`src/rtl/genius_playback.sv`:
```
// Genius sequence playback: synchronises the divider toggle clocks, picks one as the step
// rate and lights one LED per sequence element with a dark gap between elements.
module genius_playback #(
    parameter int ADDR_W = 4
) (
    input  logic              clk_i,
    input  logic              r_i,
    input  logic              c025_i,
    input  logic              c05_i,
    input  logic              c1_i,
    input  logic              c2_i,
    input  logic [1:0]        speed_i,
    input  logic              start_i,
    input  logic              abort_i,
    input  logic [ADDR_W:0]   len_i,
    output logic [ADDR_W-1:0] seq_addr_o,
    input  logic [1:0]        seq_data_i,
    output logic [3:0]        led_o,
    output logic              busy_o,
    output logic              done_o
);

    typedef enum logic [2:0] {IDLE, WAIT, SHOW, GAP, DONE} state_t;

    localparam logic [ADDR_W:0]   MAX_LEN = {1'b1, {ADDR_W{1'b0}}};
    localparam logic [ADDR_W:0]   LEN_ONE = (ADDR_W+1)'(1);
    localparam logic [ADDR_W-1:0] IDX_ONE = ADDR_W'(1);

    state_t            state, state_n;
    logic [3:0]        div_raw, sync1, sync2, dly, rise;
    logic              tick;
    logic [1:0]        speed_q, speed_n;
    logic [ADDR_W:0]   len_q, len_n, len_clamped;
    logic [ADDR_W-1:0] idx, idx_n;
    logic [3:0]        led_n;
    logic              busy_n, done_n;
    logic              last_elem;

    function automatic logic [3:0] led_of(input logic [1:0] colour);
        return 4'b0001 << colour;
    endfunction

    assign div_raw = {c2_i, c1_i, c05_i, c025_i};

    // Edges are found per input ahead of the rate mux, so reselecting never fakes a tick.
    always_ff @(posedge clk_i) begin
        if (!r_i) begin
            sync1 <= '0;
            sync2 <= '0;
            dly   <= '0;
        end else begin
            sync1 <= div_raw;
            sync2 <= sync1;
            dly   <= sync2;
        end
    end

    assign rise        = sync2 & ~dly;
    assign tick        = rise[speed_q];
    assign len_clamped = (len_i > MAX_LEN) ? MAX_LEN : len_i;
    assign last_elem   = ({1'b0, idx} == (len_q - LEN_ONE));
    assign seq_addr_o  = idx;

    always_ff @(posedge clk_i) begin
        if (!r_i) begin
            state   <= IDLE;
            speed_q <= '0;
            len_q   <= '0;
            idx     <= '0;
            led_o   <= '0;
            busy_o  <= 1'b0;
            done_o  <= 1'b0;
        end else begin
            state   <= state_n;
            speed_q <= speed_n;
            len_q   <= len_n;
            idx     <= idx_n;
            led_o   <= led_n;
            busy_o  <= busy_n;
            done_o  <= done_n;
        end
    end

    always_comb begin
        state_n = state;
        speed_n = speed_q;
        len_n   = len_q;
        idx_n   = idx;
        led_n   = led_o;
        busy_n  = busy_o;
        done_n  = 1'b0;

        if (state != IDLE && abort_i) begin
            state_n = IDLE;
            idx_n   = '0;
            led_n   = '0;
            busy_n  = 1'b0;
        end else begin
            unique case (state)
                IDLE: begin
                    led_n  = '0;
                    busy_n = 1'b0;
                    // An abort in the same cycle suppresses the start request.
                    if (start_i && !abort_i) begin
                        speed_n = speed_i;
                        len_n   = len_clamped;
                        idx_n   = '0;
                        if (len_clamped != '0) begin
                            state_n = WAIT;
                            busy_n  = 1'b1;
                        end else begin
                            state_n = DONE;
                        end
                    end
                end
                WAIT: begin
                    if (tick) begin
                        led_n   = led_of(seq_data_i);
                        state_n = SHOW;
                    end
                end
                SHOW: begin
                    if (tick) begin
                        led_n = '0;
                        if (last_elem) begin
                            state_n = DONE;
                        end else begin
                            idx_n   = idx + IDX_ONE;
                            state_n = GAP;
                        end
                    end
                end
                GAP: begin
                    if (tick) begin
                        led_n   = led_of(seq_data_i);
                        state_n = SHOW;
                    end
                end
                DONE: begin
                    done_n  = 1'b1;
                    busy_n  = 1'b0;
                    led_n   = '0;
                    state_n = IDLE;
                end
                default: begin
                    state_n = IDLE;
                end
            endcase
        end
    end

endmodule

```
`config.mk`:
```
export PLATFORM = asap7
export DESIGN_NAME = genius_playback
export DESIGN_NICKNAME = d
export VERILOG_FILES = /design/src/rtl/genius_playback.sv
export SDC_FILE = /design/constraint.sdc
export NUM_CORES = 1
export LEC_CHECK = 0
export BUFFER_PORTS_ARGS = -buffer_cell BUFx2_ASAP7_75t_R
export CORE_ASPECT_RATIO = 0.8
export CORE_UTILIZATION = 35
export CORNER = BC
export DETAILED_ROUTE_END_ITERATION = 7
export GPL_TIMING_DRIVEN = 0
export SLEW_MARGIN = 20
export SYNTH_ARGS = -nofsm -noshare
export SYNTH_HDL_FRONTEND = slang
export SYNTH_SLANG_ARGS = --single-unit
```
`constraint.sdc`:
```
# times in ps, capacitances in fF
create_clock -name clk_i -period 360 [get_ports clk_i]
set_input_delay 90 -clock clk_i [delete_from_list [all_inputs] [get_ports clk_i]]
set_output_delay 90 -clock clk_i [all_outputs]
set_load 2 [all_outputs]
```
Word level (Yosys, flattened, before mapping) --
Cells that the tools add are included. W data, S select, Z words.
Word-level totals: register bits 32, input port bits 17, output and inout port bits 10, word-level logic and storage cells 64
Operators by class: $add $sub $neg 2, $lt $le $gt $ge 2, equality and inequality tests 9, shifts and indexed selects 1, muxes and demuxes 20, bitwise logic cells 4, reductions and logical operators 16
Operator list (count):
- $mux W4 | 5
- $mux W3 | 5
- $pmux W4 S3 | 1
- $pmux W3 S3 | 1
- $reduce_and A3 Y1 | 3
- $pmux W4 S2 | 1
- $eq A3 B2 Y1 const B | 2
- $ne A2 B2 Y1 const B | 3
- $reduce_bool A3 Y1 | 2
- $reduce_or A2 Y1 | 3
- $eq A4 B5 Y1 | 1
- $gt A5 B5 Y1 const B | 1
- $mux W5 | 1
- $reduce_bool A5 Y1 | 1
- $sub A5 B1 Y5 const B | 1
- $add A4 B1 Y4 const B | 1
- $and A4 B4 Y4 | 1
- $mux W1 | 4
- $not A4 Y4 | 1
- $reduce_and A4 Y1 | 1
- $reduce_bool A2 Y1 | 2
- $shl A1 B2 Y4 const A | 1
- $eq A3 B1 Y1 const B | 1
- $eq A3 B3 Y1 const B | 1
- 8 further kinds | 10

Depth between registers and ports, before layout --
Gate-level depths: netlist (run 1).
depth in word-level cells 6, gate-level depth with buffers 7, mapped depth without buffers 6

Least setup slack after synthesis (run 1) --
No wires, ideal clock.
path kind input port to flip-flop, from in abort_i, to reg idx[3] (netlist: seq_addr_o[3]), setup time 15.0 ps, arrival 197.6 ps, data required time 345.0 ps, setup slack 147.4 ps, cell stages on the path 6, path buffers 0, path through INVx1 -> AO21x2 -> AND3x1 -> OA21x2 -> AND5x1 -> AO21x2
Between the ends: cells in the longest elaborated chain, start to end 4, elaborated cells on any way between the ends 6, those cells by class eq/ne: 1; reduce/logical: 5
RTL lines:
- start: declaration | RTL line 14 | input logic abort_i,
- $logic_not A1 Y1 | RTL line 104 | if (start_i && !abort_i) begin
- $logic_and A1 B1 Y1 | RTL line 104
- $ne A2 B2 Y1 (no line)
- $reduce_and A4 Y1 (no line)
- end signal: assignment | RTL line 77 | idx <= idx_n;
- end: declaration | RTL line 34 | logic [ADDR_W-1:0] idx, idx_n;
Parallel ways exist; a longest one is shown, timed or not. A chain may end at the register's enable or synchronous reset.

Final worst setup path (run 1) --
from reg idx[0] (netlist: seq_addr_o[0]), to out seq_addr_o[0]
RTL lines:
- end: declaration | RTL line 16 | output logic [ADDR_W-1:0] seq_addr_o,
No word-level cell between the ends.

==> results of run 1 <==
==> through the flow <==
| step | setup WS [ps] | hold slack [ps] | std cells | util |
|---|---|---|---|---|
| final | 142.4 | 32.02 | 262 | 0.4284 |
| after floorplan | 147.4 | 32.72 | 176 | - |
| after global routing | 137.0 | 35.31 | 262 | 0.4284 |
| after global placement | 129.0 | 32.96 | 254 | 0.4177 |
| after detailed placement | 128.3 | 33.04 | 254 | 0.4177 |
| after CTS | 141.5 | 31.99 | 262 | 0.4284 |
==> worst min-delay path by stage <==
stage             start  endpoint  slack (ps)  cells after the start
2_1_floorplan  sync1[0]  sync2[0]          33                      1
3_3_place_gp   sync1[3]  sync2[3]          33                      1
3_5_place_dp   sync1[3]  sync2[3]          33                      1
4_1_cts        sync1[3]  sync2[3]          32                      1
5_1_grt        sync1[0]  sync2[0]          35                      1
6_report       sync1[3]  sync2[3]          32                      1
==> synth_stat cells (5+ instances only) <==
cell	n
AO21x1	5
AND2x2	17
OA211x2	6
DFFHQNx1	32
AND3x1	13
OA21x2	14
INVx2	5
NOR2x1	13
INVx1	21
AND4x1	8
==> power groups by stage <==
stage / Sequential [mW] / Combinational [mW] / Clock, mW
after floorplan: 0.166 / 0.147 / 0
after global placement: 0.167 / 0.166 / 0
after detailed placement: 0.167 / 0.165 / 0
after CTS: 0.162 / 0.166 / 0.0839
after global routing: 0.162 / 0.172 / 0.0871
final: 0.162 / 0.166 / 0.0826
==> logic make-up after synthesis <==
kind of cell	count (synthesis)	share of synthesized area
xor gates and xnor gates	4	0.02804
DFF	32	0.4079
buffers and inverters	33	0.08349
AOI/OAI and AO/OA	35	0.1734
and+or+nand+nor	72	0.3072
==> critical path, cell delays in order (launching register included) <==
cell	delay, ps
DFFHQNx1	56
INVx2	15
BUFx2	18
==> layout by cell type (no fill, tap or decap), drive strengths merged, types with 4 or more instances in the layout <==
cell / synthesis / routed
AND3: 13 / 13
INV: 26 / 27
DFFHQN: 32 / 32
OR3: 4 / 4
OA21: 14 / 14
OR4: 4 / 4
NOR2: 13 / 13
AND4: 8 / 8
NAND2: 4 / 4
BUF: 7 / 40
OA211: 6 / 6
AND2: 17 / 17
AO21: 7 / 7
==> layer usage <==
layer,part of all wire,track usage
M5,0.051,0.02369
M3,0.43,0.08205
M2,0.45,0.1112
M4,0.069,0.02330
M6,0,0
M7,0,0
==> registers in the layout (all words and copies together) (netlist names) <==
| name | cells |
|---|---|
| speed_q | 2 |
| busy_o | 1 |
| led_o | 4 |
| state | 3 |
| seq_addr_o | 4 |
| dly | 4 |
| sync2 | 4 |
| len_q | 5 |
| sync1 | 4 |
| done_o | 1 |
==> area by class of cell <==
cell class / instances / share of cell area
plain buffers: 7 / 0.02596
inverters: 26 / 0.04489
flip-flops and latches: 32 / 0.3461
multi-input cells: 111 / 0.4316
well taps: 52 / 0.05625
repair buffers: 26 / 0.07031
clock buffers: 7 / 0.02217
clock inverters: 1 / 0.002704
==> flow_summary.toml, run 1 <==
[clock_network]
clockRootBuffer = "BUFx2"
cts_resized = 0
clk_path_buf_depth = 2
clk_latency_ps = 38
ctsHoldBuffers = 0
h-tree-depth = 2
cts_tree = "done"
cts_sinks = 32
cts_buffers = 5
postCtsSetupBuffers = 0
path_clk_slew_ps = 25

[sta]
finalCritPeriodShare = 0.6045
setup_violations = 0
slew_headroom = 0.8600
hold_violations = 0
fmax_mhz = 4595
rsz0062_at_grt = "false"
slew_violations = 0
period_needed_ps = 217.6
worstMarginPinSlew_ps = 44.80
skew_ps = 3.510
tns_ps = 0

[cells_and_area]
antennaDiodeCount = 0
fin_area_sq_um = 26.96
layout.nets = 226
n_fill_cell = 335
seqCellArea_sq_um = 9.331
multi_input_area_sq_um = 11.63
syn_to_final_growth_pct = 17.85
drive_above_1_share = 0.4714

[power]
power.density_nw_per_um2 = 15200
swShare = 0.3498
intPower_uw = 266.4
p_clk_frac = 0.202
vdd_ir_drop_max_uv = 3062
comb_power_share = 0.404
power.leakage_nw = 17.18
total_power_uw = 409.7
p_switching_uw = 143.3
seqPwrFrac = 0.394

[global_route]
grt_overflow = 0
grt_max_degree = 11
grt_pass1_wl_microns = 638
grt_pass1_vias = 1462
grt_use_total = 0.04863

[synthesis]
synth.distinct_cells = 33
syn_avg_cell_area_sq_um = 0.1300
synthTopCellsByArea = "DFFHQNx1, AND2x2, OA21x2"
netlist.area_leader.share = 0.4079
synth_area_leader_cell = "DFFHQNx1"
synth_flop_cell = "DFFHQNx1"
syn-num-nets = 193
syn_area_sq_um = 22.88
synth-seq-area-share = 0.4079
async_flop_share = 0
yosys_warnings = 1
synth_seq_cells = 32
synthCells = 176

[critical_path]
start_kind = "flip-flop"
reg2reg_from = "seq_addr_o[1]"
worst_r2r_endpoint = "seq_addr_o[1]"
critPathCapture = "seq_addr_o[0]"
criticalPathCategory = "reg -> out"
arrival_ps = 128
required_ps = 270
setup.worst_path.start = "seq_addr_o[0]"
path_max_fanout = 6
reg2reg_slack_ps = 165
worst_r2r_path_depth = 6
worst_setup_path_end_kind = "output pin"

[drt]
drc = 0
m4_length_microns = 26
wl_m2_microns = 168
vias = 1524
postRouteAntennaNets = 0
wl_m3_microns = 162
vias_per_cell = 5.817
wl_per_cell_microns = 1.435
drt_wl_total_microns = 376
drt_iter0_drc = 34
drt_first_pass_iters = 3

[min_path]
min_path_type = "reg -> reg"

[placed_design]
dp_hpwl_microns = 288
place_area_sq_um = 26.29
io_buffers = 26
gp_congestion = 0.5115

[job]
cap_violations = 0

[outcome]
status = "finished, final reports clean"

[die]
fp.dieW_microns = 11.04
die_area_sq_um = 101.9
num_io_pins = 27
dieHeight_microns = 9.230
core_sq_um = 62.93
rows = 26
start_util = 0.3635
No activity file was read; power rests on OpenSTA's default activity.
==> run 2, diff against run 1 <==
Settings changed: ABC_AREA set to 1.
Clock period 360 ps to 220 ps, I/O delays scaled along.
==> flow_summary.toml, run 2 <==
[drt]
vias = 1518
drt_iter0_drc = 6
wl_per_cell_microns = 1.337
wl_m2_microns = 169
drc = 0
drt_wl_total_microns = 373
m4_length_microns = 27
postRouteAntennaNets = 0
wl_m3_microns = 162
drt_first_pass_iters = 2
vias_per_cell = 5.441

[critical_path]
start_kind = "flip-flop"
worst_r2r_endpoint = "seq_addr_o[0]"
reg2reg_from = "len_q[1]"
path_max_fanout = 8
criticalPathCategory = "reg -> reg"
worst_setup_path_end_kind = "flip-flop"
arrival_ps = 238
reg2reg_slack_ps = 12
required_ps = 250
worst_r2r_path_depth = 7

[synthesis]
synth_seq_cells = 32
synth.distinct_cells = 26
synthTopCellsByArea = "DFFHQNx1, INVx1, AND2x2"
synth_adder_area_share = 0
async_flop_share = 0
synth_flop_cell = "DFFHQNx1"
synth_comb_area_leader = "simple AND/OR/NAND/NOR gates"
synth.most_common_cell = "INVx1"
syn_avg_cell_area_sq_um = 0.1256
synth_common_cells = "INVx1, DFFHQNx1, AND2x2, NOR2x1, NAND2x1"
synthCells = 191
syn_area_sq_um = 24.00
synth-simple-area-share = 0.2783
synth_area_leader_cell = "DFFHQNx1"
synth_xor_xnor_area_share = 0.04192
syn-num-nets = 208
synth-seq-area-share = 0.3888
netlist.area_leader.share = 0.3888
synth-compound-area-share = 0.2090
yosys_warnings = 1

[cells_and_area]
drive_above_1_share = 0.3422
regMostFlops = "len_q"
final_cells = 279
fin_area_sq_um = 28.42
antennaDiodeCount = 0
layout.nets = 241
layout_common_cells = "INVx1, BUFx2, DFFHQNx1"
syn_to_final_growth_pct = 18.41
n_fill_cell = 386
final_common_cell = "INVx1"
largest_reg_flops = 5

[sta]
slew_headroom = 0.7870
finalCritPeriodShare = 0.9466
worstMarginPinSlew_ps = 68.15
fin_ws_ps = 11.74
rsz0062_at_grt = "false"
period_needed_ps = 208.3
hold_violations = 0
fmax_mhz = 4802
whs_ps = 26.04
setup_violations = 0
tns_ps = 0
slew_violations = 0
skew_ps = 3.367

[power]
vdd_ir_drop_max_uv = 6022
power.leakage_nw = 16.72
power.density_nw_per_um2 = 32740

[min_path]
min_from = "c025_i"
min_path_type = "in -> reg"
whs_path_depth = 2
min_to = "sync1[0]"

[clock_network]
postCtsSetupBuffers = 0
path_clk_slew_ps = 24
ctsHoldBuffers = 0
cts_sinks = 32
h-tree-depth = 2
cts_resized = 0
clk_path_buf_depth = 2
clockRootBuffer = "BUFx2"
clk_latency_ps = 38
cts_buffers = 5
cts_tree = "done"

[die]
num_io_pins = 27
rows = 27
die_area_sq_um = 105.9
dieHeight_microns = 9.406
fp.dieW_microns = 11.26
core_sq_um = 66.92
start_util = 0.3586

[global_route]
grt_overflow = 0
grt_use_total = 0.04929
grt_max_degree = 11
busiest_layer = "M2"
gr-usage-m4 = 0.02244
grt_pass1_wl_microns = 665
grt_pass1_vias = 1572
m3_usage = 0.08773
grt_use_m2 = 0.1130

[job]
cap_violations = 0

[placed_design]
gp_congestion = 0.5114
placed_cells = 271
place_area_sq_um = 27.47
pre_cts_ws_ps = 6.878
io_buffers = 26
dp_hpwl_microns = 305

[outcome]
status = "finished, final reports clean"
run 2: changes by cell type in the layout (fill, tap and decap cells not counted), moves of 4 or more:
cell and change:
AND3x1 -5, AND4x1 -8, AOI211x1 +4, AOI21x1 +7, INVx1 +15, NAND2x1 +10
NOR2x1 +4, NOR2x2 +4, OA211x2 -4, OA21x2 -5, OAI21x1 +7
run 2: cell families after synthesis:
group	after synthesis
flops	32
xor+xnor	6
buf+inv	41
simple gates	69
compound gates	43
run 2: where the power goes:
| part | leakage, nW | total, mW | internal [mW] | switching, mW |
|---|---|---|---|---|
| clock network | 0.761 | 0.181 | 0.103 | 0.0782 |
| registers | 5.21 | 0.322 | 0.285 | 0.0362 |
| logic | 10.7 | 0.428 | 0.183 | 0.245 |
| total | 16.7 | 0.930 | 0.571 | 0.359 |
run 2: stage by stage:
step / util / total power [mW]
after floorplan: - / 0.7037
after global placement: 0.4105 / 0.7611
after detailed placement: 0.4105 / 0.7628
after CTS: 0.4246 / 0.9384
after global routing: 0.4246 / 0.9676
final: 0.4246 / 0.9304
run 2: worst max path at each step:
stage / from / end / slack (ps) / cells after the start
floorplan: len_q[1] / seq_addr_o[0] / 20 / 7
global placement: r_i / state[2] / 7 / 6
detailed placement: r_i / state[2] / 7 / 6
CTS: len_q[1] / seq_addr_o[2] / 10 / 7
global route: len_q[1] / seq_addr_o[3] / 3 / 7
finish: len_q[1] / seq_addr_o[0] / 12 / 7
run 2: critical path, cell delays in order, from the launching register on:
cell and delay, ps:
DFFHQNx1 57, NAND2x2 18, XOR2x2 24, XOR2x1 18
NAND3x1 21, OAI21x1 25, AND2x2 26, NOR2x2 7
run 2: layer usage:
layer,share of wire,vias up
M7,0,-
M1,-,664
M5,0.038,0
M4,0.072,18
M3,0.43,50
M6,0,0
M2,0.45,786
run 2: final cells by class:
type / count / area (sq um) / area share
Sequential cell: 32 / 9.331 / 0.3284
Buffer: 2 / 0.2187 / 0.007696
Clock buffer: 8 / 0.9477 / 0.03335
Tap cell: 54 / 1.575 / 0.05541
Inverter: 39 / 1.750 / 0.06157
Timing Repair Buffer: 26 / 1.895 / 0.06670
Multi-Input combinational cell: 118 / 12.70 / 0.4469
